`config.mk`:
```
export PLATFORM = ihp-sg13g2
export DESIGN_NAME = s2p_window
export DESIGN_NICKNAME = d
export VERILOG_FILES = /design/src/rtl/s2p_window.sv
export SDC_FILE = /design/constraint.sdc
export NUM_CORES = 1
export LEC_CHECK = 0
export ABC_AREA = 1
export ABC_CLOCK_PERIOD_IN_PS = 2200
export BUFFER_PORTS_ARGS = -buffer_cell sg13g2_buf_2
export CORE_ASPECT_RATIO = 1.75
export CORE_MARGIN = 25
export CORE_UTILIZATION = 40
export DETAILED_ROUTE_END_ITERATION = 7
export GPL_TIMING_DRIVEN = 0
export PLACE_DENSITY_LB_ADDON = 0.05
export SLEW_MARGIN = 20
export SYNTH_ARGS = -nofsm -noshare
export SYNTH_HDL_FRONTEND = slang
export SYNTH_SLANG_ARGS = --single-unit
```
`constraint.sdc`:
```
create_clock -name clk -period 2.2 [get_ports clk]
set_input_delay 0.11 -clock clk [delete_from_list [all_inputs] [get_ports clk]]
set_output_delay 0.11 -clock clk [all_outputs]
set_load 0.1 [all_outputs]
```
`src/rtl/s2p_window.sv`:
```
// Serial-to-parallel sliding-window buffer: collects samples into an N-wide window
// and emits it every STRIDE samples, with ready/valid handshakes on both sides.
module s2p_window #(
   parameter int unsigned DATA_WIDTH   = 12,
   parameter int unsigned NUM_ELEMENTS = 5,
   parameter int unsigned STRIDE       = 1
) (
   input  logic                  clk,
   input  logic                  rst,
   output logic                  s2p_ready_in,
   input  logic                  s2p_valid_in,
   input  logic [DATA_WIDTH-1:0] s2p_serial_in,
   input  logic                  s2p_last_in,
   input  logic                  s2p_ready_out,
   output logic                  s2p_valid_out,
   output logic [DATA_WIDTH-1:0] s2p_parallel_out [0:NUM_ELEMENTS-1],
   output logic                  s2p_last_out
);

   localparam int unsigned FW = $clog2(NUM_ELEMENTS + 1);
   localparam int unsigned SW = $clog2(STRIDE) + 1;

   typedef enum logic {FILL, STREAM} state_t;

   state_t                r_state, w_state_nxt;
   logic [DATA_WIDTH-1:0] r_win       [0:NUM_ELEMENTS-1];
   logic [DATA_WIDTH-1:0] w_win_shift [0:NUM_ELEMENTS-1];
   logic [FW-1:0]         r_fill;
   logic [SW-1:0]         r_stride;
   logic                  w_acc;
   logic                  w_emit;
   logic                  w_stride_wrap;

   assign s2p_ready_in  = !s2p_valid_out || s2p_ready_out;
   assign w_acc         = s2p_valid_in && s2p_ready_in;
   assign w_stride_wrap = (r_stride == SW'(STRIDE - 1));

   always_comb begin
      for (int unsigned i = 0; i < NUM_ELEMENTS - 1; i++)
         w_win_shift[i] = r_win[i+1];
      w_win_shift[NUM_ELEMENTS-1] = s2p_serial_in;
   end

   always_comb begin
      w_emit      = 1'b0;
      w_state_nxt = r_state;
      if (w_acc) begin
         case (r_state)
            FILL: begin
               if (r_fill == FW'(NUM_ELEMENTS - 1)) begin
                  w_emit      = 1'b1;
                  w_state_nxt = STREAM;
               end
            end
            STREAM: begin
               if (w_stride_wrap)
                  w_emit = 1'b1;
            end
            default: w_state_nxt = FILL;
         endcase
         // last closes the frame after any emit on the same beat
         if (s2p_last_in)
            w_state_nxt = FILL;
      end
   end

   always_ff @(posedge clk) begin
      if (rst)
         r_state <= FILL;
      else
         r_state <= w_state_nxt;
   end

   always_ff @(posedge clk) begin
      if (rst) begin
         for (int unsigned i = 0; i < NUM_ELEMENTS; i++)
            r_win[i] <= '0;
         r_fill   <= '0;
         r_stride <= '0;
      end else if (w_acc) begin
         if (s2p_last_in) begin
            for (int unsigned i = 0; i < NUM_ELEMENTS; i++)
               r_win[i] <= '0;
            r_fill   <= '0;
            r_stride <= '0;
         end else begin
            for (int unsigned i = 0; i < NUM_ELEMENTS; i++)
               r_win[i] <= w_win_shift[i];
            if (r_fill != FW'(NUM_ELEMENTS))
               r_fill <= r_fill + 1'b1;
            if (r_state == FILL || w_stride_wrap)
               r_stride <= '0;
            else
               r_stride <= r_stride + 1'b1;
         end
      end
   end

   always_ff @(posedge clk) begin
      if (rst) begin
         for (int unsigned i = 0; i < NUM_ELEMENTS; i++)
            s2p_parallel_out[i] <= '0;
         s2p_valid_out <= 1'b0;
         s2p_last_out  <= 1'b0;
      end else if (w_emit) begin
         for (int unsigned i = 0; i < NUM_ELEMENTS; i++)
            s2p_parallel_out[i] <= w_win_shift[i];
         s2p_valid_out <= 1'b1;
         s2p_last_out  <= s2p_last_in;
      end else if (s2p_ready_out) begin
         s2p_valid_out <= 1'b0;
      end
   end

endmodule
```
# After elaboration in Yosys (flattened, before gate mapping)
# Memory sizes are Yosys's and may differ from the RTL's.
# Cells that the tools add are included.
[totals]
reg_bits = 67
mem_bits_rw = 60
in_bits = 17
word_cells = 66
n_memories = 1
[mem_list]
columns = ["memory", "depth", "word_bits", "read_ports", "rd_ports_with_merged_regs", "wr", "line_no", "rtl"]
rows = [
  ["r_win", 5, 12, 4, 0, 5, "26", "logic [DATA_WIDTH-1:0] r_win [0:NUM_ELEMENTS-1];"],
]
[op_classes]
n_addsub = 2
n_eq_ne = 2
n_mux = 32
bitwise_logic = 12
n_reduce_logical = 7
[op_table]
columns = ["operator", "count"]
rows = [
  ["$mux 12", 10],
  ["$mux 1", 19],
  ["$or 1x1->1", 10],
  ["$mux 3", 2],
  ["$reduce_bool 2->1", 2],
  ["$add 3x1->3 const B", 1],
  ["$eq 3x3->1 const B", 1],
  ["$ne 3x3->1 const B", 1],
  ["$logic_or 1x1->1", 2],
  ["$not 1->1", 2],
  ["$pmux 1 s2", 1],
  ["$reduce_and 2->1", 1],
  ["$add 1x1->1 const B", 1],
  ["$logic_and 1x1->1", 1],
  ["$logic_not 1->1", 1],
]

# Longest topological paths before layout
# Gate-level depths: netlist (run 1).
[logic_depth]
word_depth = 8
ltp_mapped = 10

# Worst setup path after synthesis (run 1)
# Ideal clock, no wire load.
[synth_path]
kind = "register to register"
startpoint = "register s2p_valid_out"
endpoint = "register s2p_valid_out"
arrival_time_ps = 1248
required_time_ps = 2056
setup_slack_ps = 808
stages_incl_launch_ff = 3
path_buffers = 0
cell_sequence = "dfrbpq_1 -> nand2_1 -> a21oi_1"
[synth_between]
elab_chain_cells = 5
[synth_rtl]
columns = ["element", "line_no", "rtl"]
rows = [
  ["start, declared", "15", "output logic s2p_valid_out,"],
  ["start signal, assigned", "103", "s2p_valid_out <= 1'b0;"],
  ["start signal, assigned", "108", "s2p_valid_out <= 1'b1;"],
  ["start signal, assigned", "111", "s2p_valid_out <= 1'b0;"],
  ["$logic_not 1->1 (*)", "34", "assign s2p_ready_in = !s2p_valid_out || s2p_ready_out;"],
  ["$logic_or 1x1->1 (*)", "34", ""],
  ["via s2p_ready_in", "10", "output logic s2p_ready_in,"],
  ["$logic_and 1x1->1 (*)", "35", "assign w_acc = s2p_valid_in && s2p_ready_in;"],
  ["$mux 1 (*)", "47", "if (w_acc) begin"],
  ["$mux 1 / $reduce_bool 2->1 (equally long branches)", "n/a", ""],
]
# The timed path passes the listed nets; every way through them passes the cells marked *.
# A chain may end at the register's enable or synchronous reset.

==> results summary, run 1 <==
The run finished, with violations left. The checks that failed: max-fanout violations. The per-cell via count in the routed design is between 4 and 5. The worst-case IR drop observed on VDD is slightly below 7 mV. The buffers inserted during post-CTS setup optimization came out at 0.

The height of the die came out at 260 um. The estimated wirelength of the detail-placed design is between 15000 and 20000 um. CTS built an H-tree with a depth of 5. The post-synthesis sequential area ratio came out at 55.6%. The post-detailed-route DRC marker count is 0.

The number of global-route vias before repair is about 4700. The sink count of the clock tree is 114. The insertion delay to the later sink of the worst-skew pair is between 0.3 and 0.4 ns. The power per cell area is about 440 nW/um^2. Total power for the finished layout comes to 6.07 mW.

The leftover overflow at the end of global routing came out at 0. The quantity of gates resized following cts came out at 0. The launch instance of the worst min-delay path is s2p_valid_in. The final RePlAce weighted congestion is 0.503. The layout-stage area growth over the synthesis result is 36.0%. In this run the critical register-to-register path is launched from s2p_valid_out$_SDFFE_PP0P_. The minimum clock period after layout is about 1.5 ns. The standby leakage power is ~780 nW. The worst setup path is launched from an input pin. The number of placement rows came out at 55. The finished cells cover between 10000 and 15000 sq um.

The layout cell share with drive strength beyond 1 came out at between 30% and 40%. Across the run, the number of max-cap violations was 0. The clock tree from TritonCTS is built.

The initial antenna violation count came to 0. For the final database, setup skew stands at between 0.009 and 0.01 ns. The Metal4 wire length came out at 649 um.

The number of routed nets with antenna violations came out at 0. The synthesized area per cell came out at around 17 sq um. The number of nets in the final layout came out at ~900.

The area of the core region came out at 24700 sq um. The classification of the worst-slack hold path is in2reg. The maximum fanout along the worst path is 8.

In this run the clock root is driven by a sg13g2_buf_8. Setup repair after global routing left no endpoint under its margin. The launching instance or port of the critical path is rst. The max-fanout violation count is 1. For the pin with the worst max-slew slack, the measured transition is about 0.25 ns. After the flow finishes, the layout carries non-filler instances totaling between 800 and 900. For this configuration, the core starts out at a cell density of 40.6%. The first detailed-routing pass took 4 iterations. The via count came out at approximately 4400. The routed length per instance came out at between 20 and 25 um. In this run, CTS created clock tree buffers numbering slightly below 50. The final period utilization came out at between 60 and 70%.

The instance count after placement with tap cells included is about 800. The final setup violation count is 0. The register bit count reported by yosys came out at 114. For this block, the routed nets add up to about 21000 um of wire. Signal routing reaches up to Metal4. The top achievable clock speed is 650 MHz. The arrival time of data at the critical path endpoint is ~1.8 ns. The max-slew headroom at the worst pin is between 90% and 100%. The repair_antennas step left the layout with diodes totalling 0. Once placement finished, the instance area stood at between 10000 and 15000 sq um. The tap cell instance count is 0. Summed over all nets, wire length on Metal3 after detailed routing comes to around 7600 um. The die width is about 170 um. The wire length on Metal2 is 12500 um.

In this run the cell area of the synthesized design comes to between 10000 and 15000 sq um. The DRC violation total after the first TritonRoute iteration came out at 217. The critical path is of the in2reg type. The worst hold path was traced through 8 stages. The pin count of the biggest net entering global routing came out at 17.

The number of slew-limit violations in the final report is 0. At the worst endpoint, the required time is 2.42 ns. After synthesis, the netlist uses 22 different library cells. The total negative slack came out at 0 ns. The global-route wire length before repair came out at 31900 um. Input and output buffers added on the ports amount to 78. The yosys synthesis warning count came out at 1. The post-synthesis instance total came out at 593.

The endpoint type of the worst setup path is a flip-flop. The die covers between 40000 and 50000 sq um. The logic depth of the worst register-to-register path is 9. The worst-case clock buffer depth is 3. The overall fraction of global-route tracks in use came out at under 10%. After clock tree synthesis, the flow added hold-fix buffers numbering 15. During I/O placement, the number of pins put on the boundary was 80. The clock edge transition at the registers on the reported setup and hold paths is roughly 0.02 ns. The number of hold violations in the final report was 0. After filler insertion, the fill cell instance count of the layout stands at 1401.
routing by layer:
layer	track usage [%]	vias to the layer above
Metal5	0	-
Metal4	0.270	0
Metal3	8.95	53
Metal2	18.0	1910
Metal1	-	2412
final timing paths:
path              slack (ns)                    endpoint
setup / recovery        0.66  r_win[0][40]$_SDFFCE_PN0P_
hold / removal          0.19      r_fill[2]$_SDFFE_PP0P_
setup reg to reg        0.81  r_win[0][40]$_SDFFCE_PN0P_
hold reg to reg         0.29  r_win[0][47]$_SDFFCE_PN0P_
final cells by class:
type	count	area, sq um	area share (%)
Sequential cell	114	5580	40.9
Clock inverter	14	76.2	0.558
Multi-Input combinational cell	369	3360	24.6
Timing Repair Buffer	129	1210	8.89
Clock buffer	49	1500	11.0
Inverter	68	386	2.83
Buffer	41	699	5.12
Tie cell	114	827	6.06
power breakdown:
group	total, mW	switching (mW)	internal (mW)
clock network	3.01	0.842	2.17
registers	2.84	0.00677	2.83
logic	0.213	0.140	0.0729
metrics by stage:
step / setup slack [ns] / hold slack [ns] / utilization, %
global placement: 1.15 / 0.271 / 46.7
global route: 0.524 / 0.231 / 55.2
finish: 0.661 / 0.193 / 55.2
floorplan: 0.808 / 0.233 / -
detailed placement: 0.636 / 0.276 / 47.8
CTS: 0.620 / 0.181 / 55.2
cell usage after synthesis (all sizes together):
| library cell | n | area share (%) |
|---|---|---|
| o21ai | 48 | 4.3 |
| a21oi | 6 | 0.60 |
| nand2 | 119 | 8.7 |
| nand4 | 1 | 0.11 |
| xor2 | 1 | 0.14 |
| dfrbpq | 114 | 56 |
| nand2b | 2 | 0.18 |
| nor2b | 1 | 0.090 |
| nor2 | 127 | 14 |
| nand3 | 64 | 5.8 |
| buf | 41 | 7.0 |
| inv | 68 | 3.8 |
| tiehi | 1 | 0.072 |
cell usage in the layout (no fill, tap or decap), types with 2 or more instances in the layout:
| cell | Yosys | routed |
|---|---|---|
| sg13g2_a21oi_1 | 5 | 5 |
| sg13g2_buf_1 | 11 | 47 |
| sg13g2_buf_16 | 6 | 22 |
| sg13g2_buf_2 | 12 | 90 |
| sg13g2_buf_4 | 5 | 5 |
| sg13g2_buf_8 | 7 | 40 |
| sg13g2_dfrbpq_1 | 114 | 114 |
| sg13g2_dlygate4sd3_1 | 0 | 15 |
| sg13g2_inv_1 | 65 | 79 |
| sg13g2_inv_2 | 2 | 2 |
| sg13g2_nand2_1 | 117 | 117 |
| sg13g2_nand2_2 | 2 | 2 |
| sg13g2_nand2b_1 | 2 | 2 |
| sg13g2_nand3_1 | 64 | 64 |
| sg13g2_nor2_1 | 5 | 5 |
| sg13g2_nor2_2 | 122 | 122 |
| sg13g2_o21ai_1 | 48 | 48 |
| sg13g2_tiehi | 1 | 114 |
worst max-delay path, stage by stage:
cell and delay [ns]:
sg13g2_dlygate4sd3_1 0.37, sg13g2_buf_4 0.10, sg13g2_inv_2 0.04, sg13g2_buf_1 0.22, sg13g2_nand3_1 0.13, sg13g2_buf_2 0.11
sg13g2_buf_8 0.08, sg13g2_buf_1 0.18, sg13g2_buf_8 0.13, sg13g2_buf_1 0.16, sg13g2_o21ai_1 0.12
flip-flops by register name (all words and copies together) (netlist names):
name	cells
s2p_parallel_out	60
r_win	48
r_fill	3
r_state	1
s2p_last_out	1
s2p_valid_out	1
kinds of logic after synthesis:
| logic type | share of synthesized area (%) |
|---|---|
| flip-flops | 55.6 |
| other | 0.0723 |
| AO/OA/AOI/OAI | 4.93 |
| XOR/XNOR | 0.145 |
| AND/OR/NAND/NOR | 28.4 |
| buffers and inverters | 10.8 |
Note: power is estimated with default switching activity, not from simulation.
==> run 2: changes to the inputs <==
--- a/config.mk
+++ b/config.mk
@@ -6,7 +6,7 @@
 export NUM_CORES = 1
 export LEC_CHECK = 0
 export ABC_AREA = 1
-export ABC_CLOCK_PERIOD_IN_PS = 2200
+export ABC_CLOCK_PERIOD_IN_PS = 1550
 export BUFFER_PORTS_ARGS = -buffer_cell sg13g2_buf_2
 export CORE_ASPECT_RATIO = 1.75
 export CORE_MARGIN = 25
==> constraint.sdc (replaced) <==
create_clock -name clk -period 1.55 [get_ports clk]
set_input_delay 0.0775 -clock clk [delete_from_list [all_inputs] [get_ports clk]]
set_output_delay 0.0775 -clock clk [all_outputs]
set_load 0.1 [all_outputs]
==> run 2 against run 1 <==
Effect of this change: via count hardly changed; largest power group unchanged; sequential cell count unchanged; die area unchanged; critical path depth unchanged; total power rose by 42%; the run still ends with max-fanout violations unresolved; routed wire length up 0.18%; sequential power is 42% higher; first-iteration DRC count is 11% lower; worst setup slack got worse by 0.53 ns.
==> results summary, run 2 (synthesized netlist as in run 1, its figures left out) <==
The flow ran to the end, but the final reports show violations. The checks that failed: max-fanout violations. The number of placement rows came out at between 50 and 60. TritonCTS built the clock tree.

The signal on the critical path passes through dlygate4sd3_1 > buf_4 > inv_2 > buf_2 > nand3_1 > buf_2 > buf_8 > buf_1 > buf_8 > buf_1 > o21ai_1. The standby leakage power is between 700 and 800 nW. The height of the die came out at approximately 260 um. The insertion delay to the later sink of the worst-skew pair is 0.37 ns. Before antenna repair, the detailed router went through 4 iterations.

The worst endpoint required time came out at between 1.5 and 2 ns. The flow inserted 0 tap cells. Dividing the detail-routed wire length by the instance count gives between 20 and 25 um.

The clock period could shrink to approximately 1.4 ns. At the pin with the least slew margin, the transition time is 0.249 ns. The max-fanout violation count came out at 1. Setup repair after global routing left no endpoint under its margin.

The estimated wirelength of the detail-placed design is around 17000 um. The total negative slack came out at 0 ns. The first global-routing pass estimated roughly 32000 um of wire. The final setup violation count came out at 0. The worst setup path is of the in2reg kind.

The final routed wirelength across all metal layers came out at 20800 um. The clock net in this run drives a total of 114 sinks. The cell chosen for the clock root is sg13g2_buf_8.

The endpoint type of the worst setup path is a flip-flop. The die is between 150 and 200 um wide. The layout-stage area growth over the synthesis result is 36.0%. The clock edge transition at the registers on the reported setup and hold paths came out at roughly 0.020 ns.

The maximum vdd ir drop is roughly 9.6 mV. In the routed layout, each cell is associated on average with a via count of between 4 and 5. The classification of the worst-slack hold path is in2reg. The worst-case clock buffer depth came out at 3.

Data arrives at the worst endpoint at 1.64 ns. The maximum fanout along the worst path is 8. The number of nets in the final layout came out at about 900. The area of the multi-input gates came out at ~3400 sq um. The number of routed nets with antenna violations came out at 0. The final period utilization came out at 91.3%. The worst hold margin came out at 0.161 ns. The post-route clock skew is 0.00938 ns.

The number of buffers and inverters on the critical path is 9. The DRC violation total after the first TritonRoute iteration came out at slightly below 200. The worst setup path is launched from an input pin.

Fill cells in the final layout number between 1000 and 1500. The post-detailed-route DRC marker count is 0. The die area is around 44000 sq um. The number of global-route vias before repair is between 4000 and 5000.

The area used by sequential logic in the layout came out at ~5600 sq um. The largest registers in the layout are s2p_parallel_out x60, r_win x48, r_fill x3. The max-slew headroom at the worst pin is 90.1%. Entering global routing, the biggest net connects 17 pins. The via count came out at ~4400. On the critical path the largest part of the delay comes from buffers and inverters. Counting flops per register, the top entry is s2p_parallel_out.

In this design, the stage delay of the slowest critical-path cell is between 0.3 and 0.4 ns. The I/O pin count is 80. The number of hold violations in the final report came out at 0. The total inserted antenna cells is 0. The overall fraction of global-route tracks in use came out at 6.57%. The final total power is 8.61 mW. The final RePlAce weighted congestion came out at 0.503. Cells with a size suffix above 1 make up between 30% and 40% of the layout. The maximum level of the CTS H-tree is 5. Max-cap violations in this run came to 0. The number of slew-limit violations in the final report is 0. The leftover overflow at the end of global routing came out at 0. The flip-flop count of the largest register after layout is 60.

The most common cell after layout, fill and taps aside is sg13g2_nor2_2. The number of CTS-inserted buffers is approximately 50. The slowest stage of the critical path belongs to the cell sg13g2_dlygate4sd3_1. The area of the core region is between 20000 and 25000 sq um.

The quantity of I/O buffers inserted on ports is between 70 and 80. The initial antenna violation count is 0. The initial core utilization came out at 40.6%. In the layout the commonest cells are sg13g2_nor2_2, sg13g2_nand2_1, sg13g2_dfrbpq_1, sg13g2_tiehi, sg13g2_buf_2. Power spread over the standard cell area amounts to 631 nW/um^2.

The top achievable clock speed is 706 MHz.
==> run 2: cell count changes in the layout (fill, tap and decap cells not counted) <==
| cell | change |
|---|---|
| sg13g2_buf_2 | +1 |
| sg13g2_buf_1 | -1 |
==> run 2: cell type report <==
class	count	share of cell area (%)
clock buffer	49	11.0
sequential	114	40.9
buffer	41	5.11
inverter	68	2.83
timing repair buffer	129	8.90
clock inverter	14	0.558
tie	114	6.06
multi-input combinational	369	24.6
==> run 2: repair_timing <==
item,CTS,global route
setup buffers,0,0
hold endpoints to repair,18,0
hold buffers,15,0
endpoints found under the setup margin,0,16
resized for setup,0,1
==> run 2: path summary, 6_finish.rpt <==
kind / startpoint / end / slack [ns] / cells past startpoint
setup / recovery: rst / r_win[0][40]$_SDFFCE_PN0P_ / 0.13 / 11
hold / removal: s2p_valid_in / r_fill[2]$_SDFFE_PP0P_ / 0.16 / 8
setup reg to reg: s2p_valid_out$_SDFFE_PP0P_ / r_win[0][40]$_SDFFCE_PN0P_ / 0.16 / 9
hold reg to reg: r_win[0][47]$_SDFFCE_PN0P_ / r_win[0][47]$_SDFFCE_PN0P_ / 0.29 / 2
==> run 2: layer usage <==
| metal | routed length, um | vias up | GRT usage (%) |
|---|---|---|---|
| Metal5 | 0 | - | 0 |
| Metal4 | 504 | 0 | 0.270 |
| Metal3 | 7620 | 41 | 8.95 |
| Metal2 | 12700 | 1919 | 18.0 |
| Metal1 | - | 2411 | - |
==> run 2: report_power, final <==
part,internal (mW),switching [mW]
sequential,4.02,0.00962
clock,3.08,1.20
combinational,0.104,0.200
total,7.21,1.41
==> run 2: stage by stage <==
stage	setup WS, ns	std cells	util, %	cell area, sq um
finish	0.134	898	55.2	13700
detailed placement	0.0180	820	47.8	11800
global placement	0.502	784	46.7	11600
CTS	0.00248	898	55.2	13700
global route	0.00875	898	55.2	13700
floorplan	0.158	706	-	10900
==> run 2: worst min-delay path, cell delays in order <==
cell and delay [ns]:
sg13g2_buf_2 0.05, sg13g2_inv_1 0.03, sg13g2_a21oi_2 0.05, sg13g2_buf_8 0.09, sg13g2_buf_8 0.07, sg13g2_a21oi_1 0.05, sg13g2_nand2_1 0.04, sg13g2_nor2b_1 0.03
==> run 3: changes to the inputs <==
--- a/config.mk
+++ b/config.mk
@@ -10,7 +10,7 @@
 export BUFFER_PORTS_ARGS = -buffer_cell sg13g2_buf_2
 export CORE_ASPECT_RATIO = 1.75
 export CORE_MARGIN = 25
-export CORE_UTILIZATION = 40
+export CORE_UTILIZATION = 25
 export DETAILED_ROUTE_END_ITERATION = 7
 export GPL_TIMING_DRIVEN = 0
 export PLACE_DENSITY_LB_ADDON = 0.05
==> constraint.sdc (replaced) <==
create_clock -name clk -period 1.55 [get_ports clk]
set_input_delay 0.2325 -clock clk [delete_from_list [all_inputs] [get_ports clk]]
set_output_delay 0.2325 -clock clk [all_outputs]
set_load 0.1 [all_outputs]
==> run 3 against run 2 <==
Effect of this change: the run still ends with max-fanout violations unresolved; non-clock buffer count fell by 14; sequential power barely moved; clock power barely moved; sequential cell count did not move; global-route usage fell by 1.4 points; die area rose by 44%; clock skew fell by 0.0040 ns; worst hold slack got worse by 0.10 ns; largest cell class unchanged; largest power group unchanged.
==> results summary, run 3 (synthesized netlist as in run 1, its figures left out) <==
The minimum clock period after layout is 1.35 ns. The number of global-route vias before repair is 4705. The layout cell share with drive strength beyond 1 came out at 32.6%. Based on the critical path, the design can be clocked at up to 741 MHz. The signal on the critical path passes through a21oi_2 > buf_8 > buf_8 > buf_1 > buf_2 > buf_1 > nand3_1 > nand2_1 > nor2_2. In the layout the commonest cells are sg13g2_nor2_2, sg13g2_nand2_1, sg13g2_dfrbpq_1, sg13g2_tiehi, sg13g2_buf_2.

The overall fraction of global-route tracks in use is between 5 and 6%. The register with the most flip-flops in the final layout is s2p_parallel_out. After floorplanning, the core was sized to cover 39300 sq um. The setup path with the least slack is of type reg2reg. The via count is around 4300. After detailed routing, the wire length on Metal2 is approximately 14000 um. Compared with the post-synthesis result, the final layout area differs by 33.8%. The per-cell via count in the routed design came out at just under 5. The height of the die is between 300 and 400 um.

The clock tree from TritonCTS is built. The tree is rooted in a sg13g2_buf_8. STA classifies the critical path endpoint as a flip-flop. The die is approximately 200 um wide. For this design, the slowest cell found on the critical path is sg13g2_buf_1. The final setup violation count came out at 0. The final routed wirelength across all metal layers came out at roughly 23000 um. The maximum fanout along the worst path came out at 8. The register with the most flip-flops in the layout has 60 of them. Data on the critical path arrives at its endpoint at roughly 1.6 ns. The worst endpoint required time came out at roughly 1.8 ns. The transition at the pin with the smallest max-transition slack is 0.320 ns. The number of placement rows is just under 70. Detailed placement finished with a half-perimeter wire length of around 19000 um. The number of routed nets with antenna violations is 0. The most common cell after layout, fill and taps aside is sg13g2_nor2_2. The initial core utilization came out at about a quarter. The final cell count without fillers is just under 900. The leftover overflow at the end of global routing came out at 0. The post-route clock skew came out at ~0.0054 ns. The later pin in the worst-skew pair is clocked with a latency of about 0.37 ns. The H-tree generated during clock tree synthesis spans 5 levels. The initial antenna violation count is 0. The worst-case clock buffer depth is 3. In this run the worst hold path is classified as in2reg. The total iterations of the first detailed-routing run came out at 4. The routed length per instance came out at 26.5 um.

In this run the tightest slew margin relative to its limit is 87.2%. The pin count of the biggest net entering global routing is 17. The Metal4 wire length is just over 100 um. The delay contributed by the slowest stage of the critical path came out at around 0.2 ns.

In this run the tool buffered the top-level ports with 78 buffer cells. Summed over all cells, the static leakage comes to 1690 nW. The largest registers in the layout are s2p_parallel_out x60, r_win x48, r_fill x3. The worst setup margin is about 0.2 ns. The clock edge transition at the registers on the reported setup and hold paths came out at roughly 0.020 ns.

The number of CTS-inserted buffers came out at 49. Max-cap violations in this run came to 0. The startpoint type of the worst setup path is a flip-flop. The power per cell area came out at between 600 and 700 nW/um^2. The congestion estimate from routability-driven global placement came to 0.481. The final period utilization is 87.1%. The checks that failed: max-fanout violations.

Across the placement rows, the number of tap cells is 0. Setup repair after global routing left no endpoint under its margin. For this run, design rule violations remaining after detail routing come to 0. The total inserted antenna cells came out at 0. The sum of Metal3 wire segment lengths after detailed routing came out at about 9000 um.

The instance count after placement with tap cells included came out at between 800 and 900. The sink count of the clock tree is about 110. The die area is between 60000 and 70000 sq um.

The number of nets in the final layout is a little under 900. The design draws between 8 and 9 mW. The global-route wire length before repair came out at 34500 um. The number of slew-limit violations in the final report came out at 0. The max-fanout violation count is 1.

VDD sags by at most approximately 5.7 mV. The worst hold margin is 0.0587 ns. The number of hold violations in the final report is 0. The run finished, with violations left. The DRC violation total after the first TritonRoute iteration is between 100 and 150. Cells fill 34.2% of the core in the end. The I/O pin count came out at 80. At the placement stage, the worst setup path has a slack of -0.251 ns.
## run 3: layer usage
layer / vias to the layer above / global-route usage (%) / share of wire [%]
Metal1: 2395 / - / -
Metal4: 0 / 0 / 0.44
Metal5: - / 0 / 0
Metal3: 29 / 7.22 / 39
Metal2: 1847 / 14.1 / 61
## run 3: worst paths after layout
check                        startpoint                                end  slack [ns]  depth (start not counted)
min reg2reg  r_win[0][36]$_SDFFCE_PN0P_         r_win[0][36]$_SDFFCE_PN0P_        0.29                          2
max reg2reg  s2p_valid_out$_SDFFE_PP0P_  s2p_parallel_out[58]$_SDFFE_PP0P_        0.20                          9
min                   s2p_serial_in[11]         r_win[0][59]$_SDFFCE_PN0P_        0.06                          3
max          s2p_valid_out$_SDFFE_PP0P_  s2p_parallel_out[58]$_SDFFE_PP0P_        0.20                          9
## run 3: area by class of cell
cell class	instances	area (sq um)
fillers	2606	25900
flip-flops and latches	114	5580
multi-input cells	369	3360
clock buffers	49	1500
repair buffers	115	991
tie cells	114	827
plain buffers	41	699
inverters	68	386
clock inverters	14	76.2
## run 3: worst max-delay path: cells and delay by family, from the launching register on
| family | cells | cell delay, ns |
|---|---|---|
| buf+inv | 5 | 0.68 |
| simple gates | 3 | 0.25 |
| flops | 1 | 0.19 |
| compound gates | 1 | 0.09 |
## run 3: metrics by stage
step / instance area (sq um) / setup TNS, ns
6_report: 13400 / 0
5_1_grt: 13400 / 0
4_1_cts: 13400 / 0
3_5_place_dp: 11800 / -4.02
3_3_place_gp: 11600 / 0
2_1_floorplan: 10900 / 0
## run 3: where the power goes
group | switching (mW) | internal (mW) | total (mW)
logic | 0.202 | 0.0867 | 0.289
clock network | 1.23 | 3.08 | 4.31
registers | 0.0100 | 4.02 | 4.03
total | 1.44 | 7.19 | 8.64
## run 3: what timing repair did
action	CTS	global route
hold buffers	1	0
resized for setup	0	3
setup endpoints to repair	0	16
setup buffers	0	0
endpoints found under the hold margin	3	0
